==> src/rtl/player_controller.sv <==
// player_controller
//   Sequencer and mode controller for the player physics datapath. Paces the
//   two-phase physics update (velocity phase game_tick[0], then position phase
//   game_tick[1]), synchronizes the raw buttons, issues a single-cycle
//   jump_pulse aligned with the velocity phase and tracks the player state.
//
//   Optional feature: define PLAYER_JUMP_BUFFER_EN to buffer an up press made
//   while airborne for JUMP_BUFFER_TICKS physics updates, so it chains into a
//   new jump right after landing.
//
// Parameters
//   FRAMES_PER_TICK   (1..15) frames per physics update
//   DEAD_HOLD_FRAMES  (1..63) frames after death during which up is ignored
//   JUMP_BUFFER_TICKS (1..7)  buffered request lifetime (PLAYER_JUMP_BUFFER_EN only)
//
// Ports
//   clk          system clock
//   reset_n      asynchronous active-low reset
//   frame_start  one-cycle pulse per video frame (synchronous)
//   button_up    raw jump button (asynchronous)
//   button_down  raw duck/fast-drop button (asynchronous)
//   collision    level: player overlaps an obstacle
//   jump_done    from physics, qualified by game_tick[1]
//   game_tick    one-hot phase enable: 01 velocity, 10 position, 00 idle
//   jump_pulse   one cycle, coincident with game_tick[0]
//   phys_down    down request to physics
//   state        0=IDLE 1=RUN 2=JUMP 3=DEAD (also the FSM debug view)
//   restart      one-cycle pulse on IDLE -> RUN
module player_controller #(
   parameter int FRAMES_PER_TICK   = 1,
   parameter int DEAD_HOLD_FRAMES  = 30,
   parameter int JUMP_BUFFER_TICKS = 4
) (
   input  logic       clk,
   input  logic       reset_n,
   input  logic       frame_start,
   input  logic       button_up,
   input  logic       button_down,
   input  logic       collision,
   input  logic       jump_done,
   output logic [1:0] game_tick,
   output logic       jump_pulse,
   output logic       phys_down,
   output logic [1:0] state,
   output logic       restart
);

   typedef enum logic [1:0] {
      IDLE = 2'd0,
      RUN  = 2'd1,
      JUMP = 2'd2,
      DEAD = 2'd3
   } state_t;

   localparam logic [3:0] TICK_LAST = 4'(FRAMES_PER_TICK - 1);
   localparam logic [5:0] DEAD_LAST = 6'(DEAD_HOLD_FRAMES);

   state_t     state_q, state_d;
   logic [3:0] frame_cnt, frame_cnt_d;
   logic [5:0] dead_cnt, dead_cnt_d;
   logic       jump_req, jump_req_d;
   logic [1:0] tick_d;
   logic       jump_pulse_d, phys_down_d, restart_d;

   logic       up_meta, up_sync, up_prev;
   logic       dn_meta, down_s;
   logic       up_rise;

   logic       active, die, issue, fire;

`ifdef PLAYER_JUMP_BUFFER_EN
   localparam logic [2:0] BUF_LOAD = 3'(JUMP_BUFFER_TICKS);
   logic [2:0] buf_cnt, buf_cnt_d;
`else
   logic [2:0] unused_buf_ticks;
   assign unused_buf_ticks = 3'(JUMP_BUFFER_TICKS);
`endif

   assign state = state_q;

   // Two-flop synchronizers; up_prev turns the synchronized level into an edge.
   always_ff @(posedge clk or negedge reset_n) begin
      if (!reset_n) begin
         up_meta <= 1'b0;
         up_sync <= 1'b0;
         up_prev <= 1'b0;
         dn_meta <= 1'b0;
         down_s  <= 1'b0;
      end else begin
         up_meta <= button_up;
         up_sync <= up_meta;
         up_prev <= up_sync;
         dn_meta <= button_down;
         down_s  <= dn_meta;
      end
   end

   assign up_rise = up_sync & ~up_prev;

   // Pair protocol with physics: game_tick[0] is always followed by
   // game_tick[1] on the next cycle, and jump_done is only looked at while
   // game_tick[1] is high; there is no back-pressure from physics.
   assign active = (state_q == RUN) || (state_q == JUMP);
   // A pair whose phase 0 has fired is atomic, so death waits for phase 1.
   assign die    = active && collision && !game_tick[0];
   assign issue  = active && !die && frame_start && (game_tick == 2'b00) &&
                   (frame_cnt == TICK_LAST);
   // Down has priority in physics, so the jump waits while down is held.
   assign fire   = issue && (state_q == RUN) && jump_req && !down_s;

   always_comb begin
      state_d      = state_q;
      frame_cnt_d  = frame_cnt;
      dead_cnt_d   = dead_cnt;
      jump_req_d   = jump_req;
      tick_d       = 2'b00;
      jump_pulse_d = 1'b0;
      restart_d    = 1'b0;
      phys_down_d  = down_s && active;
`ifdef PLAYER_JUMP_BUFFER_EN
      buf_cnt_d    = buf_cnt;
`endif

      if (game_tick[0]) tick_d = 2'b10;
      if (issue)        tick_d = 2'b01;

      case (state_q)
         IDLE: begin
            frame_cnt_d = 4'd0;
            dead_cnt_d  = 6'd0;
            jump_req_d  = 1'b0;
`ifdef PLAYER_JUMP_BUFFER_EN
            buf_cnt_d   = 3'd0;
`endif
            if (up_rise) begin
               state_d   = RUN;
               restart_d = 1'b1;
            end
         end

         RUN, JUMP: begin
            if (die) begin
               state_d     = DEAD;
               frame_cnt_d = 4'd0;
               dead_cnt_d  = 6'd0;
               jump_req_d  = 1'b0;
`ifdef PLAYER_JUMP_BUFFER_EN
               buf_cnt_d   = 3'd0;
`endif
            end else begin
               if (frame_start)
                  frame_cnt_d = (frame_cnt == TICK_LAST) ? 4'd0 : frame_cnt + 4'd1;
`ifdef PLAYER_JUMP_BUFFER_EN
               // A buffered request ages once per velocity phase.
               if (game_tick[0] && (buf_cnt != 3'd0)) begin
                  buf_cnt_d = buf_cnt - 3'd1;
                  if (buf_cnt == 3'd1) jump_req_d = 1'b0;
               end
`endif
               if (state_q == RUN) begin
                  if (fire) begin
                     jump_pulse_d = 1'b1;
                     jump_req_d   = 1'b0;
                     state_d      = JUMP;
`ifdef PLAYER_JUMP_BUFFER_EN
                     buf_cnt_d    = 3'd0;
`endif
                  end else if (up_rise) begin
                     // A request made on the ground never expires.
                     jump_req_d = 1'b1;
`ifdef PLAYER_JUMP_BUFFER_EN
                     buf_cnt_d  = 3'd0;
`endif
                  end
               end else begin
                  if (game_tick[1] && jump_done) state_d = RUN;
`ifdef PLAYER_JUMP_BUFFER_EN
                  if (up_rise) begin
                     jump_req_d = 1'b1;
                     buf_cnt_d  = BUF_LOAD;
                  end
`endif
               end
            end
         end

         DEAD: begin
            frame_cnt_d = 4'd0;
            jump_req_d  = 1'b0;
`ifdef PLAYER_JUMP_BUFFER_EN
            buf_cnt_d   = 3'd0;
`endif
            if (frame_start && (dead_cnt != DEAD_LAST)) dead_cnt_d = dead_cnt + 6'd1;
            if (up_rise && (dead_cnt == DEAD_LAST)) begin
               state_d    = IDLE;
               dead_cnt_d = 6'd0;
            end
         end

         default: state_d = IDLE;
      endcase
   end

   always_ff @(posedge clk or negedge reset_n) begin
      if (!reset_n) begin
         state_q    <= IDLE;
         frame_cnt  <= 4'd0;
         dead_cnt   <= 6'd0;
         jump_req   <= 1'b0;
         game_tick  <= 2'b00;
         jump_pulse <= 1'b0;
         phys_down  <= 1'b0;
         restart    <= 1'b0;
`ifdef PLAYER_JUMP_BUFFER_EN
         buf_cnt    <= 3'd0;
`endif
      end else begin
         state_q    <= state_d;
         frame_cnt  <= frame_cnt_d;
         dead_cnt   <= dead_cnt_d;
         jump_req   <= jump_req_d;
         game_tick  <= tick_d;
         jump_pulse <= jump_pulse_d;
         phys_down  <= phys_down_d;
         restart    <= restart_d;
`ifdef PLAYER_JUMP_BUFFER_EN
         buf_cnt    <= buf_cnt_d;
`endif
      end
   end

endmodule
==> config.mk <==
export PLATFORM = ihp-sg13g2
export DESIGN_NAME = player_controller
export DESIGN_NICKNAME = d
export VERILOG_FILES = /design/src/rtl/player_controller.sv
export SDC_FILE = /design/constraint.sdc
export NUM_CORES = 1
export LEC_CHECK = 0
export BUFFER_PORTS_ARGS = -buffer_cell sg13g2_buf_4
export CAP_MARGIN = 25
export CORE_AREA = 24 24 87 90
export CTS_CLUSTER_DIAMETER = 30
export DETAILED_ROUTE_END_ITERATION = 10
export DIE_AREA = 0 0 111 114
export PLACE_DENSITY_LB_ADDON = 0.05
export REMOVE_ABC_BUFFERS = 1
export SLEW_MARGIN = 30
export SYNTH_ARGS = -nofsm -noshare
export SYNTH_HDL_FRONTEND = slang
export SYNTH_SLANG_ARGS = --single-unit
==> constraint.sdc <==
create_clock -name clk -period 1.3 [get_ports clk]
set_input_delay 0.13 -clock clk [delete_from_list [all_inputs] [get_ports clk]]
set_output_delay 0.13 -clock clk [all_outputs]
set_load 0.02 [all_outputs]
==> flow_metrics.tcl, run 1 <==
set metrics [dict create \
    tns_ns 0 \
    p_per_area_nw_per_um2 696 \
    fin_cells 136 \
    wl_per_cell_um 23.8 \
    grtUsagemetal2 0.0972 \
    power.leakage_nw 108 \
    synth_area_sq_um 1970 \
    coreArea_sq_um 3800 \
    final_cell_mix "dfrbpq_1, buf_4, nand2_1" \
    grt-busiest-layer "Metal2" \
    diodes 0 \
    ys_types 24 \
    port_buffers 13 \
    worst_ir_drop_vdd_uv 3670 \
    crit_buf_inv 0 \
    relSlewSlack 0.893 \
    grt_pass1_wl_um 5520 \
    htreeDepth 2 \
    nets 144 \
    drtAntennaViolNets 0 \
    placementRows 16 \
    wl_metal2_um 1610 \
    hold_viol 0 \
    critPathMaxFanout 5 \
    start_util 0.519 \
    status "complete, no violations" \
    route.detailed.drc 0 \
    crit_path_end_kind "flip-flop" \
    synthCells 111 \
    first_global_vias 941 \
    fillCellCount 206 \
    drv_slew 0 \
    use_metal4 0 \
    grt_antenna_before_repair 0 \
    post_cts_resized 0 \
    path_cells "or4_1, or4_1, nor4_2, nor4_1" \
    ys_ff_latch 23 \
    vias_per_cell 6.51 \
    wl_metal4_um 81 \
    rsz0062_at_grt "no" \
    worst_pin_slew_ns 0.269 \
    gp_congestion 0.490 \
    maxCapViolCount 0 \
    drive_above_1_share 0.140 \
    post-route-period-util 0.822 \
    place_hpwl_um 2390 \
    critPathTopFamily "simple AND/OR/NAND/NOR gates" \
    avgSynthCellArea_sq_um 17.8 \
    routed_wl_um 3240 \
    cts_buffer_depth 2 \
    drv_fanout 0 \
    critPathSlowestCell "or4_1" \
    overflow 0 \
    tritoncts "done" \
    die_h_um 114 \
    cpMostUsedCell "or4_1" \
    startpoint "frame_cnt[0]" \
    yosysWarnings 1 \
    area_delta_synth_final_pct 15.1 \
    path_class "flip-flop to flip-flop" \
    post_cts.repair.setup_buffers 0 \
    finClkSkew_ns 0.00338 \
    fp.dieW_um 111 \
    track_usage 0.0399 \
    use_metal3 0.0665 \
    report.final.setup_viol 0 \
    cts_buffers 5 \
    hold_buffers 0 \
    wl_metal3_um 1550 \
    vias 886 \
    first_iter_violations 52 \
    tapCellCount 0 \
    startpoint_type "flip-flop" \
    yosysSeqAreaShare 0.571 \
    critPathRequiredTime_ns 1.38 \
    max_stage_delay_ns 0.26 \
    final_common_cell "dfrbpq_1" \
    min_path_type "input port to asynchronous set/reset pin" \
    dp_cells 128 \
    grt_start_max_net_pins 9 \
    cts_num_sinks 23 \
    io_pins 14 \
    post-route-min-period_ns 1.07 \
    clk_pin_slew_worst_paths_ns 0.06 \
    cp.arrival_ns 1.15 \
    dieArea_sq_um 12700 \
    max_freq_mhz 936 \
    cts_root_buffer "buf_2" \
    worstSkewPairLatency_ns 0.19 \
    drt-pass1-iter-count 4 \
    rr_startpoint "frame_cnt[0]" \
]
[through the flow]
step	hold WS (ns)	util	instance area [sq um]	setup WS, ns	total power [mW]
after floorplan	0.162	-	1940	0.337	1.29
after global placement	0.185	0.575	2190	0.276	1.37
after detailed placement	0.187	0.575	2190	0.255	1.37
after CTS	0.0126	0.588	2240	0.244	1.58
after global routing	0.124	0.597	2270	0.180	1.66
final	0.143	0.597	2270	0.231	1.58
[cell families after synthesis]
| family | synth area share |
|---|---|
| AOI/OAI and AO/OA | 0.0809 |
| xor gates and xnor gates | 0.0368 |
| buffers and inverters | 0.0331 |
| DFF | 0.571 |
| and+or+nand+nor | 0.278 |
[synthesized netlist by cell type, drive strengths merged]
| cell type | instances | area, sq um |
|---|---|---|
| inv | 6 | 32.7 |
| nor2 | 9 | 65.3 |
| nor2b | 1 | 9.07 |
| nand3 | 4 | 36.3 |
| nand2b | 7 | 63.5 |
| buf | 4 | 32.7 |
| or3 | 1 | 12.7 |
| a22oi | 2 | 21.7 |
| nand4 | 6 | 65.3 |
| a221oi | 2 | 29.0 |
| nor4 | 6 | 76.2 |
| nor3 | 2 | 18.1 |
| and3 | 2 | 25.4 |
| and4 | 1 | 14.5 |
| o21ai | 6 | 54.4 |
| a21oi | 6 | 54.4 |
| dfrbpq | 23 | 1130 |
| or4 | 3 | 43.5 |
| nand2 | 10 | 72.6 |
| and2 | 3 | 27.2 |
| xor2 | 5 | 72.6 |
| or2 | 2 | 18.1 |
[flip-flops by register name, indices dropped and copies added (netlist names), 2 cells and up]
name       flops
dead_cnt       6
frame_cnt      4
game_tick      2
state          2
[power breakdown]
group          internal (mW)  switching, mW  total (mW)
Combinational          0.103          0.130       0.232
Sequential              1.07         0.0633        1.13
Clock                 0.0792          0.135       0.214
Total                   1.25          0.328        1.58
[final cells by class]
cell class / instances / area [sq um] / share of cell area
multi-input cells: 78 / 780 / 0.344
inverters: 6 / 32.7 / 0.0144
repair buffers: 23 / 279 / 0.123
clock buffers: 5 / 45.4 / 0.0200
clock inverters: 1 / 5.44 / 0.00240
flip-flops and latches: 23 / 1130 / 0.496
[path summary, 6_finish.rpt]
check | end | slack, ns | cells past startpoint
setup / recovery | state[0] | 0.23 | 4
max in group asynchronous | dead_cnt[5] | 0.87 | 2
setup reg to reg | state[0] | 0.23 | 4
hold / removal | frame_cnt[2] | 0.14 | 1
hold reg to reg | up_sync | 0.20 | 0
min in group clk | game_tick[0] | 0.15 | 3
[per-layer routing]
metal,share of wire,vias up
Metal1,-,463
Metal2,0.50,403
Metal3,0.48,20
Metal4,0.025,0
Metal5,0,-
No activity file was read; power rests on OpenSTA's default activity.
==> inputs of run 2 (changes only) <==
Settings changed: CORE_AREA 24 24 87 90 to default, CORE_MARGIN from default to 24, CORE_UTILIZATION from default to 51, DIE_AREA 0 0 111 114 to default.
Clock period 1.3 ns to 0.95 ns, I/O delays scaled along.
==> run 2 against run 1 <==
  * Global-route usage is 0.25 points higher
  * Combinational power is 97% higher
  * Clock skew is 0.0057 ns higher
  * Via count is 6.3% higher
  * Sequential power is 35% higher
  * Sequential share of layout area is 4.5 points lower
  * Worst hold slack worse by 0.055 ns
==> flow_metrics.tcl, run 2 (synthesis gave the netlist of run 1 again) <==
set metrics [dict create \
    status "complete, no violations" \
    dpl_cell_area_sq_um 2360 \
    grt_antenna_before_repair 0 \
    final_common_cell "buf_1" \
    largest_reg_flops 6 \
    fillCellCount 169 \
    overflow 0 \
    p_per_area_nw_per_um2 909 \
    max_freq_mhz 1060 \
    start_util 0.562 \
    min_path_type "input port to asynchronous set/reset pin" \
    tapCellCount 0 \
    dp_cells 150 \
    r2r_slack_ns 0.003 \
    drv_slew 0 \
    coreArea_sq_um 3510 \
    critPathMaxFanout 3 \
    power.leakage_nw 76.4 \
    rsz0062_at_grt "yes" \
    wl_per_cell_um 21.6 \
    vias_per_cell 5.85 \
    drt-pass1-iter-count 4 \
    tns_ns 0 \
    first_iter_violations 58 \
    critPathSlowestCell "or4_1" \
    drive_above_1_share 0.186 \
    fin_area_sq_um 2500 \
    finClkSkew_ns 0.00907 \
    gp_congestion 0.491 \
    crit_buf_inv 0 \
    path_cells "or4_1, or4_1, nor4_2, nor4_1" \
    post-route-period-util 0.997 \
    cp.arrival_ns 1.02 \
    fin_cells 161 \
    worst_pin_slew_ns 0.204 \
    dieArea_sq_um 12100 \
    worstSkewPairLatency_ns 0.19 \
    placementRows 15 \
    cts_num_sinks 23 \
    total_power_mw 2.27 \
    crit_path_end_kind "flip-flop" \
    worst_ir_drop_vdd_uv 7080 \
    critPathRequiredTime_ns 1.03 \
    post-route-min-period_ns 0.947 \
    fp.dieW_um 110 \
    startpoint_type "flip-flop" \
    drtAntennaViolNets 0 \
    max_stage_delay_ns 0.21 \
    grt_pass1_wl_um 5810 \
    routed_wl_um 3480 \
    cpMostUsedCell "or4_1" \
    path_class "flip-flop to flip-flop" \
    tritoncts "done" \
    place_ws_ns -0.0226 \
    hold_viol 0 \
    critPathTopFamily "simple AND/OR/NAND/NOR gates" \
    report.final.setup_viol 0 \
    port_buffers 13 \
    top_regs "dead_cnt x6, frame_cnt x4" \
    final_cell_mix "buf_1, dfrbpq_1, buf_4" \
    grt_start_max_net_pins 9 \
    relSlewSlack 0.919 \
    place_hpwl_um 2730 \
    cts_buffer_depth 2 \
    clk_pin_slew_worst_paths_ns 0.07 \
    area_delta_synth_final_pct 26.8 \
    vias 942 \
    cts_root_buffer "buf_2" \
    nets 169 \
    die_h_um 110 \
    route.detailed.drc 0 \
    first_global_vias 974 \
    maxCapViolCount 0 \
    io_pins 14 \
    setup_ws_ns 0.00262 \
    track_usage 0.0424 \
    cts_buffers 5 \
    largest-register "dead_cnt" \
    diodes 0 \
    htreeDepth 2 \
    drv_fanout 0 \
]
## run 2: cell count changes in the layout (fill, tap and decap cells not counted), moves of 3 or more
cell    delta
nor4_2     +3
nor4_1     -3
buf_1     +19
buf_2      +6
## run 2: area by class of cell
type | count | area, sq um | area share
Sequential cell | 23 | 1130 | 0.451
Multi-Input combinational cell | 78 | 816 | 0.327
Timing Repair Buffer | 48 | 472 | 0.189
Clock buffer | 5 | 45.4 | 0.0181
Inverter | 6 | 32.7 | 0.0131
Clock inverter | 1 | 5.44 | 0.00218
## run 2: through the flow
| step | util | hold WS (ns) |
|---|---|---|
| global route | 0.712 | 0.0646 |
| floorplan | - | 0.127 |
| global placement | 0.671 | 0.184 |
| detailed placement | 0.671 | 0.186 |
| finish | 0.712 | 0.0886 |
| CTS | 0.695 | 0.0878 |
## run 2: timing repair
action                                  CTS  global route
pin swaps                                 1             2
endpoints found under the setup margin    3            10
hold buffers                              2             0
setup buffers                             0             3
gates cloned                              0             0
resized for setup                         0             5
endpoints found under the hold margin     2             0
## run 2: routing by layer
layer / wire, um / up-vias / GRT usage
Metal1: - / 512 / -
Metal2: 1880 / 419 / 0.104
Metal3: 1540 / 11 / 0.0695
Metal4: 56 / 0 / 0
Metal5: 0 / - / 0
## run 2: where the power goes
group,total [mW],internal [mW],switching (mW)
clock network,0.296,0.108,0.187
logic,0.458,0.196,0.263
registers,1.52,1.46,0.0556
total,2.27,1.77,0.506
## run 2: final timing paths
| check | from | end | depth (start not counted) |
|---|---|---|---|
| worst max-delay path | frame_cnt[0] | state[0] | 4 |
| worst min-delay path | reset_n | dead_cnt[1] | 1 |
| worst max register to register | frame_cnt[0] | state[0] | 4 |
| worst min register to register | dn_meta | down_s | 0 |
| max in group asynchronous | reset_n | dn_meta | 2 |
| min in group clk | frame_start | game_tick[0] | 3 |
==> inputs of run 3 (changes only) <==
Settings changed: CORE_AREA from default to 24 24 87 90, CORE_MARGIN 24 to default, CORE_UTILIZATION 51 to default, DIE_AREA from default to 0 0 111 114.
Clock period 0.95 ns to 1.2 ns, I/O delays scaled along.
==> run 3 against run 2 <==
  * Clock-buffer cell count unchanged
  * Combinational power down 46%
  * Via count is 7.5% lower
  * Sequential share of layout area grew 4.2 points
  * Wire length fell by 5.7%
  * Sequential power down 18%
  * Total power decreased by 24%
  * Maximum frequency down 11%
  * Utilization decreased by 11 points
  * Flip-flop and latch count stayed put
==> flow_metrics.tcl, run 3 (synthesis gave the netlist of run 1 again) <==
set metrics [dict create \
    status "complete, no violations" \
    top_regs "dead_cnt x6, frame_cnt x4" \
    gp_congestion 0.488 \
    relSlewSlack 0.892 \
    timing.rr.end "state[0]" \
    critPathTopFamily "simple AND/OR/NAND/NOR gates" \
    final_util 0.601 \
    min_path_type "input port to asynchronous set/reset pin" \
    hold_viol 0 \
    report.final.setup_viol 0 \
    placementRows 16 \
    coreArea_sq_um 3800 \
    path_cells "or4_1, or4_1, nor4_2, nor4_1" \
    drv_fanout 0 \
    worst_ir_drop_vdd_uv 4380 \
    grt_pass1_wl_um 5520 \
    routed_wl_um 3280 \
    tritoncts "done" \
    maxCapViolCount 0 \
    rr_startpoint "frame_cnt[0]" \
    drt-pass1-iter-count 4 \
    critPathMaxFanout 5 \
    nets 146 \
    cts_root_buffer "buf_2" \
    power.leakage_nw 104 \
    grt_antenna_before_repair 0 \
    reg2reg_depth 4 \
    start_util 0.519 \
    dieArea_sq_um 12700 \
    crit_buf_inv 0 \
    post-route-min-period_ns 1.06 \
    startpoint_type "flip-flop" \
    place_hpwl_um 2550 \
    max_freq_mhz 940 \
    max_stage_delay_ns 0.26 \
    cpMostUsedCell "or4_1" \
    cp.arrival_ns 1.14 \
    startpoint "frame_cnt[0]" \
    p_comb_frac 0.144 \
    p_sw_uw 361 \
    final_common_cell "dfrbpq_1" \
    vias_per_cell 6.31 \
    critPathRequiredTime_ns 1.28 \
    clkPwrFrac 0.137 \
    drv_slew 0 \
    clk_pin_slew_worst_paths_ns 0.07 \
    first_iter_violations 81 \
    crit_cells 4 \
    post_cts_resized 0 \
    p_seq_frac 0.719 \
    crit_path_end "state[0]" \
    route.detailed.drc 0 \
    worstSkewPairLatency_ns 0.20 \
    overflow 0 \
    post-route-period-util 0.886 \
    port_buffers 13 \
    tns_ns 0 \
    htreeDepth 2 \
    wl_per_cell_um 23.8 \
    cts_buffer_depth 2 \
    rsz0062_at_grt "no" \
    worst_pin_slew_ns 0.271 \
    crit_path_end_kind "flip-flop" \
    intPower_mw 1.36 \
    swShare 0.210 \
    io_pins 14 \
    tapCellCount 0 \
    cts_buffers 5 \
    area_delta_synth_final_pct 15.8 \
    largest-register "dead_cnt" \
    vias 871 \
    first_global_vias 899 \
    track_usage 0.0399 \
    p_per_area_nw_per_um2 752 \
    critPathSlowestCell "or4_1" \
    fillCellCount 217 \
    diodes 0 \
    cts_num_sinks 23 \
    drtAntennaViolNets 0 \
    fp.dieW_um 111 \
    die_h_um 114 \
    grt_start_max_net_pins 9 \
    final_cell_mix "dfrbpq_1, buf_4, nand2_1, buf_1, nor2_1" \
    r2r_slack_ns 0.14 \
    drive_above_1_share 0.138 \
    path_class "flip-flop to flip-flop" \
    fin_hold_ws_ns 0.124 \
    largest_reg_flops 6 \
    finClkSkew_ns 0.00556 \
]
## run 3: layer usage
metal,GRT usage,wire length [um],vias to the layer above
Metal4,0,49,0
Metal2,0.101,1710,389
Metal3,0.0634,1520,14
Metal5,0,0,-
Metal1,-,-,468
## run 3: worst reg2reg max path, delay by kind of cell, from the launching register on
family | cells | stage delay, ns
and+or+nand+nor | 4 | 0.72
DFF | 1 | 0.23
## run 3: final cells by class
type / count / area, sq um / area share
inverters: 6 / 32.7 / 0.0143
multi-input cells: 78 / 780 / 0.342
flip-flops and latches: 23 / 1130 / 0.493
clock buffers: 5 / 45.4 / 0.0199
repair buffers: 25 / 294 / 0.129
clock inverters: 1 / 5.44 / 0.00238
## run 3: metrics by stage
stage | power, mW | std cells | setup WS [ns] | area, sq um
after floorplan | 1.40 | 107 | 0.237 | 1940
after global placement | 1.48 | 130 | 0.177 | 2200
after detailed placement | 1.49 | 130 | 0.152 | 2200
after CTS | 1.72 | 138 | 0.129 | 2280
after global routing | 1.80 | 138 | 0.0573 | 2280
final | 1.72 | 138 | 0.136 | 2280
## run 3: how the worst min path moves through the flow
stage	startpoint	endpoint	slack, ns	cells past startpoint
floorplan	button_down	dn_meta	0.15	0
global route	reset_n	frame_cnt[3]	0.1	1
finish	reset_n	frame_cnt[3]	0.12	1
detailed placement	dn_meta	down_s	0.19	0
global placement	up_meta	up_sync	0.19	0
CTS	reset_n	frame_cnt[3]	0.12	1
## run 3: power by group through the flow
stage,clock network [mW],logic [mW],registers [mW]
6_report,0.236,0.247,1.24
4_1_cts,0.243,0.246,1.23
2_1_floorplan,0,0.155,1.24
3_5_place_dp,0,0.241,1.25
5_1_grt,0.277,0.277,1.25
3_3_place_gp,0,0.235,1.25
## run 3: what timing repair did
item,in CTS,in global routing
setup buffers,0,0
endpoints found under the hold margin,2,0
hold buffers,2,0
